File: src/rtl/multicycle_controller.sv
// Main control FSM of the multi-cycle MIPS datapath (IF/ID/EX/MEM/WB) with registered Moore outputs.
// Optional MULTICYCLE_ILLEGAL_TRAP_EN: illegal instructions park in TRAP and raise IllegalInst.
module multicycle_controller #(
  parameter int STATE_W = 4,
  parameter int ALUOP_W = 4
) (
  input  logic               clk,
  input  logic               reset,
  input  logic [5:0]         OpCode,
  input  logic [5:0]         Funct,
  output logic               PCWrite,
  output logic               PCWriteCond,
  output logic               IorD,
  output logic               MemRead,
  output logic               MemWrite,
  output logic               IRWrite,
  output logic               RegWrite,
  output logic               ExtOp,
  output logic               LuiOp,
  output logic [1:0]         RegDst,
  output logic [1:0]         MemtoReg,
  output logic [1:0]         ALUSrcA,
  output logic [1:0]         ALUSrcB,
  output logic [1:0]         PCSource,
  output logic [ALUOP_W-1:0] ALUOp,
  output logic [STATE_W-1:0] State
`ifdef MULTICYCLE_ILLEGAL_TRAP_EN
  ,
  output logic               IllegalInst
`endif
);

  typedef enum logic [STATE_W-1:0] {
    S_IF   = STATE_W'(0),  S_ID  = STATE_W'(1),  S_MADR = STATE_W'(2),
    S_MRD  = STATE_W'(3),  S_MWB = STATE_W'(4),  S_MWR  = STATE_W'(5),
    S_REX  = STATE_W'(6),  S_RWB = STATE_W'(7),  S_BEQ  = STATE_W'(8),
    S_JMP  = STATE_W'(9),  S_IEX = STATE_W'(10), S_IWB  = STATE_W'(11),
    S_TRAP = STATE_W'(12)
  } state_t;

  typedef struct packed {
    logic       pc_write;
    logic       pc_write_cond;
    logic       iord;
    logic       mem_read;
    logic       mem_write;
    logic       ir_write;
    logic       reg_write;
    logic       ext_op;
    logic       lui_op;
    logic [1:0] reg_dst;
    logic [1:0] memto_reg;
    logic [1:0] alu_src_a;
    logic [1:0] alu_src_b;
    logic [1:0] pc_source;
    logic [3:0] alu_op;
  } ctrl_t;

`ifdef MULTICYCLE_ILLEGAL_TRAP_EN
  localparam state_t S_ILL = S_TRAP;
`else
  localparam state_t S_ILL = S_IF;
`endif

  state_t state_r;
  state_t nxt_state_s;
  ctrl_t  nxt_ctrl_s;
  logic   armed_r;

  function automatic logic is_legal_rtype(input logic [5:0] fn);
    case (fn)
      6'h00, 6'h02, 6'h03, 6'h08, 6'h09,
      6'h20, 6'h21, 6'h22, 6'h23, 6'h24, 6'h25, 6'h26, 6'h27,
      6'h2a, 6'h2b: is_legal_rtype = 1'b1;
      default:      is_legal_rtype = 1'b0;
    endcase
  endfunction

  // Control word presented while sitting in state st; EX/WB/JMP also look at the instruction.
  function automatic ctrl_t decode(input state_t st, input logic [5:0] op, input logic [5:0] fn);
    ctrl_t d;
    d = '0;
    case (st)
      S_IF:   begin d.mem_read = 1'b1; d.ir_write = 1'b1; d.pc_write = 1'b1; d.alu_src_b = 2'd1; end
      S_ID:   begin d.alu_src_b = 2'd3; d.ext_op = 1'b1; end
      S_MADR: begin d.alu_src_a = 2'd1; d.alu_src_b = 2'd2; d.ext_op = 1'b1; end
      S_MRD:  begin d.mem_read = 1'b1; d.iord = 1'b1; end
      S_MWB:  begin d.reg_write = 1'b1; d.memto_reg = 2'd1; end
      S_MWR:  begin d.mem_write = 1'b1; d.iord = 1'b1; end
      S_REX: begin
        if ((fn == 6'h00) || (fn == 6'h02) || (fn == 6'h03)) d.alu_src_a = 2'd2;
        else                                               d.alu_src_a = 2'd1;
        d.alu_op = 4'b0001;
      end
      S_RWB:  begin d.reg_write = 1'b1; d.reg_dst = 2'd1; end
      S_BEQ: begin
        d.alu_src_a = 2'd1; d.alu_op = 4'b0011; d.pc_write_cond = 1'b1; d.pc_source = 2'd1;
      end
      S_JMP: begin
        d.pc_write = 1'b1;
        if (op == 6'h00) begin
          d.pc_source = 2'd3;
          if (fn == 6'h09) begin d.reg_write = 1'b1; d.reg_dst = 2'd1; d.memto_reg = 2'd2; end
          else             d.reg_write = 1'b0;
        end else begin
          d.pc_source = 2'd2;
          if (op == 6'h03) begin d.reg_write = 1'b1; d.reg_dst = 2'd2; d.memto_reg = 2'd2; end
          else             d.reg_write = 1'b0;
        end
      end
      // IWB keeps the IEX ALU setup so the ALU output stays consistent while writing back.
      S_IEX, S_IWB: begin
        d.alu_src_a = 2'd1;
        d.alu_src_b = 2'd2;
        d.reg_write = (st == S_IWB);
        case (op)
          6'h08:   d.ext_op = 1'b1;
          6'h09:   begin d.alu_op = 4'b1000; d.ext_op = 1'b1; end
          6'h0a:   begin d.alu_op = 4'b0010; d.ext_op = 1'b1; end
          6'h0b:   begin d.alu_op = 4'b1010; d.ext_op = 1'b1; end
          6'h0c:   d.alu_op = 4'b1100;
          6'h0f:   d.lui_op = 1'b1;
          default: d.alu_op = 4'b0000;
        endcase
      end
      default: d = '0;
    endcase
    decode = d;
  endfunction

  // Next-state selection; the first IF after reset is a quiet cycle that arms fetch.
  always_comb begin
    nxt_state_s = S_IF;
    case (state_r)
      S_IF: begin
        if (armed_r) nxt_state_s = S_ID;
        else         nxt_state_s = S_IF;
      end
      S_ID: begin
        case (OpCode)
          6'h23, 6'h2b: nxt_state_s = S_MADR;
          6'h00: begin
            if ((Funct == 6'h08) || (Funct == 6'h09)) nxt_state_s = S_JMP;
            else if (is_legal_rtype(Funct))           nxt_state_s = S_REX;
            else                                      nxt_state_s = S_ILL;
          end
          6'h04:        nxt_state_s = S_BEQ;
          6'h02, 6'h03: nxt_state_s = S_JMP;
          6'h08, 6'h09, 6'h0a, 6'h0b, 6'h0c, 6'h0f: nxt_state_s = S_IEX;
          default:      nxt_state_s = S_ILL;
        endcase
      end
      S_MADR: begin
        if (OpCode == 6'h23) nxt_state_s = S_MRD;
        else                 nxt_state_s = S_MWR;
      end
      S_MRD: nxt_state_s = S_MWB;
      S_REX: nxt_state_s = S_RWB;
      S_IEX: nxt_state_s = S_IWB;
`ifdef MULTICYCLE_ILLEGAL_TRAP_EN
      S_TRAP: nxt_state_s = S_TRAP;
`endif
      default: nxt_state_s = S_IF;
    endcase
    nxt_ctrl_s = decode(nxt_state_s, OpCode, Funct);
  end

  // State register and registered control outputs.
  always_ff @(posedge clk or negedge reset) begin
    if (!reset) begin
      state_r     <= S_IF;
      armed_r     <= 1'b0;
      PCWrite     <= 1'b0;
      PCWriteCond <= 1'b0;
      IorD        <= 1'b0;
      MemRead     <= 1'b0;
      MemWrite    <= 1'b0;
      IRWrite     <= 1'b0;
      RegWrite    <= 1'b0;
      ExtOp       <= 1'b0;
      LuiOp       <= 1'b0;
      RegDst      <= 2'd0;
      MemtoReg    <= 2'd0;
      ALUSrcA     <= 2'd0;
      ALUSrcB     <= 2'd0;
      PCSource    <= 2'd0;
      ALUOp       <= '0;
`ifdef MULTICYCLE_ILLEGAL_TRAP_EN
      IllegalInst <= 1'b0;
`endif
    end else begin
      state_r     <= nxt_state_s;
      armed_r     <= 1'b1;
      PCWrite     <= nxt_ctrl_s.pc_write;
      PCWriteCond <= nxt_ctrl_s.pc_write_cond;
      IorD        <= nxt_ctrl_s.iord;
      MemRead     <= nxt_ctrl_s.mem_read;
      MemWrite    <= nxt_ctrl_s.mem_write;
      IRWrite     <= nxt_ctrl_s.ir_write;
      RegWrite    <= nxt_ctrl_s.reg_write;
      ExtOp       <= nxt_ctrl_s.ext_op;
      LuiOp       <= nxt_ctrl_s.lui_op;
      RegDst      <= nxt_ctrl_s.reg_dst;
      MemtoReg    <= nxt_ctrl_s.memto_reg;
      ALUSrcA     <= nxt_ctrl_s.alu_src_a;
      ALUSrcB     <= nxt_ctrl_s.alu_src_b;
      PCSource    <= nxt_ctrl_s.pc_source;
      ALUOp       <= ALUOP_W'(nxt_ctrl_s.alu_op);
`ifdef MULTICYCLE_ILLEGAL_TRAP_EN
      IllegalInst <= (nxt_state_s == S_TRAP);
`endif
    end
  end

  assign State = state_r;

endmodule

File: config.mk
export PLATFORM = asap7
export DESIGN_NAME = multicycle_controller
export DESIGN_NICKNAME = d
export VERILOG_FILES = /design/src/rtl/multicycle_controller.sv
export SDC_FILE = /design/constraint.sdc
export NUM_CORES = 1
export LEC_CHECK = 0
export ABC_AREA = 1
export BUFFER_PORTS_ARGS = -buffer_cell BUFx4_ASAP7_75t_R
export CAP_MARGIN = 20
export CORE_AREA = 1 1 10.1 10.3
export CORNER = BC
export CTS_CLUSTER_SIZE = 20
export DETAILED_ROUTE_END_ITERATION = 7
export DIE_AREA = 0 0 11.1 11.3
export SYNTH_ARGS = -nofsm -noshare
export SYNTH_HDL_FRONTEND = slang
export SYNTH_SLANG_ARGS = --single-unit
File: constraint.sdc
# times in ps, capacitances in fF
create_clock -name clk -period 310 [get_ports clk]
set_input_delay 62 -clock clk [delete_from_list [all_inputs] [get_ports clk]]
set_output_delay 62 -clock clk [all_outputs]
set_load 3 [all_outputs]
==> results of run 1 <==
## logic make-up after synthesis
logic type	count (synthesis)
compound gates	21
other cells	1
simple gates	72
buf+inv	60
flops	28
## stage by stage
| stage | util, % | cell area, µm² | std cells | setup slack (ps) | hold slack [ps] |
|---|---|---|---|---|---|
| final | 38.0 | 31.6 | 320 | 95.5 | 28.1 |
| after global routing | 38.0 | 31.6 | 320 | 86.3 | 26.4 |
| after CTS | 38.0 | 31.6 | 320 | 94.8 | 28.4 |
| after detailed placement | 37.7 | 31.4 | 317 | 73.7 | 59.5 |
| after global placement | 37.7 | 31.4 | 317 | 74.2 | 59.5 |
| after floorplan | - | 25.5 | 210 | 101 | 45.1 |
## power by group
part	total (µW)	internal, µW	switching, µW
Combinational	104	43.8	60.1
Sequential	111	105	5.96
Clock	50.4	13.4	37.0
Total	266	163	103
## final timing paths
kind,start,end,slack [ps],cells past startpoint
worst min-delay path,reset,MemtoReg[0],28,1
worst max-delay path,State[3],PCWrite,95,9
worst min register to register,armed_r,ExtOp,58,4
min in group clk,OpCode[0],RegDst[1],44,2
worst max register to register,State[3],PCWrite,95,9
max in group asynchronous,reset,ALUOp[2],266,1
## metal layers
metal | wire length (µm) | part of all wire, % | track usage [%] | up-vias
M1 | - | - | - | 651
M2 | 163 | 40 | 8.96 | 813
M3 | 194 | 48 | 8.38 | 64
M4 | 25 | 6.2 | 1.19 | 21
M5 | 22 | 5.4 | 2.01 | 0
M6 | 0 | 0 | 0 | 0
M7 | 0 | 0 | 0 | -
## cell type report
type                            count  area [µm²]  area share [%]
Tie cell                           29        1.27            4.01
Sequential cell                    28        10.6            33.5
Inverter                           59        2.74            8.66
Timing Repair Buffer               40        4.08            12.9
Multi-Input combinational cell     93        10.7            33.9
Clock buffer                        3       0.219           0.691
Tap cell                           68        1.98            6.27
## state kept, by name, indices dropped and copies added (netlist names), 2 cells and up
| name | cells |
|---|---|
| State | 4 |
| ALUOp | 4 |
| RegDst | 2 |
| ALUSrcB | 2 |
| PCSource | 2 |
| MemtoReg | 2 |
| ALUSrcA | 2 |
## cells in the final DEF, fill, tap and decap left out, drive strengths merged
cell,instances
AND2,4
AND3,13
AND4,2
AO21,7
AOI21,9
AOI211,1
BUF,43
DFFASRHQN,28
INV,59
NAND2,22
NAND3,6
NOR2,16
NOR3,5
OA21,1
OAI21,3
OR3,1
OR4,3
TIEHI,29
==> qor.yml, run 1 <==
run_status:
  status: "completed"
global_route:
  grt.total_usage_pct: 4.20
  grt-ovfl-total: 0
  grt_max_degree: 29
  grt_pass1_wl_um: 673
  grt_pass1_vias: 1511
detailed_routing:
  finalWirelength_um: 405
  viasPerCell: 4.84
  drt_pass1_iterations: 3
  wl_per_cell_um: 1.27
  via_count: 1549
  ant_nets: 0
  drt-initial-drc-count: 28
  drc: 0
placed_design:
  gp_congestion: 0.517
  port_buffers: 40
  hpwl_um: 356
floorplan:
  die_h_um: 11.3
  io_pins: 41
  core_um2: 83.3
  die_area_um2: 125
  die_x_um: 11.1
  num_rows: 34
  initial_core_util_pct: 29.1
setup_path:
  crit_fanout: 7
  required_ps: 333
  end_kind: "flop"
  cp_slowest_cell: "DFFASRHQNx1"
  critPathBufInv: 1
  cp_data_arrival_time_ps: 238
  path_class: "flop to flop"
  crit_chain: "AND2x2 -> AND3x4 -> NAND2x1 -> NOR2x1 -> AOI21x1 -> NAND2x2 -> INVx3 -> NAND2x2 -> OAI21x1"
  crit_family: "simple AND/OR/NAND/NOR gates"
  path_common_cell: "NAND2x2"
  cp_slowest_stage_delay_ps: 56
  cp-start-kind: "flop"
cts:
  cts_tree: "done"
  cts_buffers: 3
  h-tree-depth: 1
  hold_buffers: 0
  cts_resized: 0
  cts.sinks: 28
  root_buffer: "BUFx2"
  clock_path_buffers: 2
  cts_setup_buffers: 0
  cts.clk_slew.worst_paths_ps: 31
  insertion_delay_ps: 37
layout:
  antenna_cells: 0
  syn2layout_area_growth_pct: 30.3
  num-nets-final: 268
  nFillCells: 453
  layout-drive-gt1-share_pct: 27.4
logic_synthesis:
  avgSynthCellArea_um2: 0.133
  synth_cell_types: 27
  synth_fa_ha_area_share_pct: 0
  async_reset_ff_share_pct: 100
  netlist_area_um2: 24.3
  synth_comb_area_leader: "simple AND/OR/NAND/NOR gates"
  yosysWarnings: 1
  synth-xor-area-share_pct: 0
  yosysMostFrequentCell: "INVx1"
  synth_flop_cell: "DFFASRHQNx1"
  synth_top_area_share_pct: 43.7
  yosysSeqAreaShare_pct: 43.7
  synth_commonest_cells: "INVx1, DFFASRHQNx1, NAND2x1"
  synth.largest_area_cell: "DFFASRHQNx1"
  synth_seq_cells: 28
  synth_compound_area_share_pct: 9.43
  synthTopCellsByArea: "DFFASRHQNx1, INVx1, NAND2x1, AOI21x1, NOR2x1"
  yosys.area_share.simple_pct: 34.8
  synthCells: 182
timing:
  relSlewSlack_pct: 83.6
  rsz0062_at_grt: "no"
  setup_violations: 0
  setup_tns_ps: 0
  hold_violations: 0
  fmax_mhz: 4660
  worst_pin_slew_ps: 52.5
  fin_crit_sh_pct: 69.2
  fin_crit_ps: 215
  drv_slew: 0
  fin_skew_ps: 3.52
min_path:
  hold_path.class: "primary input to asynchronous set/reset pin"
power:
  p_total_uw: 266
  irDropWorstVdd_mv: 2.12
  leakage_uw: 0.0164
  power_density_nw_per_um2: 8390
flow_run:
  drv_cap: 0
Note: power is estimated with default switching activity, not from simulation.
==> inputs of run 2 (changes only) <==
- clock period: 310 -> 225 ps (I/O delays scaled with it)
==> run 2 against run 1 <==
  * Worst hold slack got worse by 18 ps
  * Core utilization increased by 0.42 points
  * Total power increased by 46%
  * Largest power group unchanged
==> qor.yml, run 2 (synthesis gave the netlist of run 1 again) <==
detailed_routing:
  m3_length_um: 195
  via_count: 1555
  wl_m4_um: 28
  drt_pass1_iterations: 2
  drc: 0
  m2_length_um: 156
  viasPerCell: 4.81
  wl_per_cell_um: 1.24
  finalWirelength_um: 402
  drt-initial-drc-count: 16
  ant_nets: 0
timing:
  rsz0062_at_grt: "no"
  fmax_mhz: 4690
  setup_tns_ps: 0
  fin_skew_ps: 3.79
  drv_slew: 0
  worst_pin_slew_ps: 50.5
  setup_violations: 0
  hold_violations: 0
  fin_crit_sh_pct: 94.8
  relSlewSlack_pct: 84.2
  fin_crit_ps: 213
setup_path:
  cp_slowest_cell: "DFFASRHQNx1"
  cp_data_arrival_time_ps: 237
  crit_fanout: 7
  path_common_cell: "NAND2x2"
  crit_chain: "INVx4 -> NOR2x2 -> AND3x4 -> AO21x1 -> NOR2x1 -> NAND2x2 -> INVx3 -> NAND2x2 -> OAI21x1"
  startpoint: "State[0]"
  timing.rr.start: "State[0]"
  r2r_cells: 9
  cp_slowest_stage_delay_ps: 58
  crit_family: "simple AND/OR/NAND/NOR gates"
  cp-start-kind: "flop"
  critPathBufInv: 2
  cp.depth: 9
  required_ps: 248
  path_class: "flop to flop"
  end_kind: "flop"
flow_run:
  drv_cap: 0
placed_design:
  port_buffers: 40
  gp_congestion: 0.517
  hpwl_um: 356
cts:
  h-tree-depth: 1
  hold_buffers: 0
  clock_path_buffers: 2
  root_buffer: "BUFx2"
  cts_tree: "done"
  cts_setup_buffers: 0
  cts_buffers: 3
  cts_resized: 0
  cts.clk_slew.worst_paths_ps: 33
  cts.sinks: 28
  insertion_delay_ps: 37
floorplan:
  die_h_um: 11.3
  initial_core_util_pct: 29.1
  die_x_um: 11.1
  die_area_um2: 125
  io_pins: 41
  num_rows: 34
  core_um2: 83.3
min_path:
  hold_path.class: "primary input to asynchronous set/reset pin"
power:
  power_density_nw_per_um2: 12200
  p_total_uw: 389
  leakage_uw: 0.0168
  irDropWorstVdd_mv: 2.88
layout:
  layout-drive-gt1-share_pct: 28.2
  antenna_cells: 0
  final_cell_mix: "INVx1, BUFx4, TIEHIx1"
  syn2layout_area_growth_pct: 31.8
  num-nets-final: 270
  final_common_cell: "INVx1"
global_route:
  grt_max_degree: 29
  grt.total_usage_pct: 4.13
  grt-ovfl-total: 0
  grt_pass1_vias: 1555
  grt_pass1_wl_um: 670
run_status:
  status: "completed"
==> run 2: routing by layer <==
layer / share of wire, % / global-route usage (%) / vias to the layer above
M2: 39 / 8.50 / 809
M6: 0 / 0 / 0
M3: 49 / 8.71 / 69
M1: - / - / 656
M5: 5.2 / 1.64 / 0
M4: 7.0 / 1.29 / 21
M7: 0 / 0 / -
==> run 2: worst paths after layout <==
kind	endpoint	slack (ps)
worst max-delay path	PCWrite	12
worst min-delay path	RegDst[1]	10
worst max register to register	PCWrite	12
worst min register to register	ALUSrcB[1]	59
max in group asynchronous	ALUOp[2]	198
min in group clk	RegDst[1]	26
==> run 2: per-stage QoR <==
stage	utilization [%]	hold slack, ps	setup slack [ps]	cell area [µm²]	std cells
floorplan	-	28.1	28.3	25.5	210
global placement	37.9	55.2	6.28	31.6	319
detailed placement	37.9	55.1	5.30	31.6	319
CTS	38.4	10.7	10.6	32.0	323
global route	38.4	8.33	3.84	32.0	323
finish	38.4	10.2	11.7	32.0	323
==> run 2: worst reg2reg max path, delay by kind of cell (launching register included) <==
kind,cells,stage delay [ps]
buffers and inverters,2,26
AOI/OAI and AO/OA,2,33
and+or+nand+nor,5,82
DFF,1,58
==> run 2: report_power, final <==
part           leakage [µW]  switching, µW  internal (µW)
clock              0.000283           53.0           38.4
sequential          0.00296           7.84            145
combinational        0.0135           83.5           61.1
total                0.0168            144            245
==> run 2: cell type report <==
class,count,area (µm²)
Tie cell,29,1.27
Sequential cell,28,10.6
Inverter,59,2.74
Multi-Input combinational cell,93,10.7
Fill cell,438,51.3
Timing Repair Buffer,42,4.26
Tap cell,68,1.98
Clock buffer,4,0.394
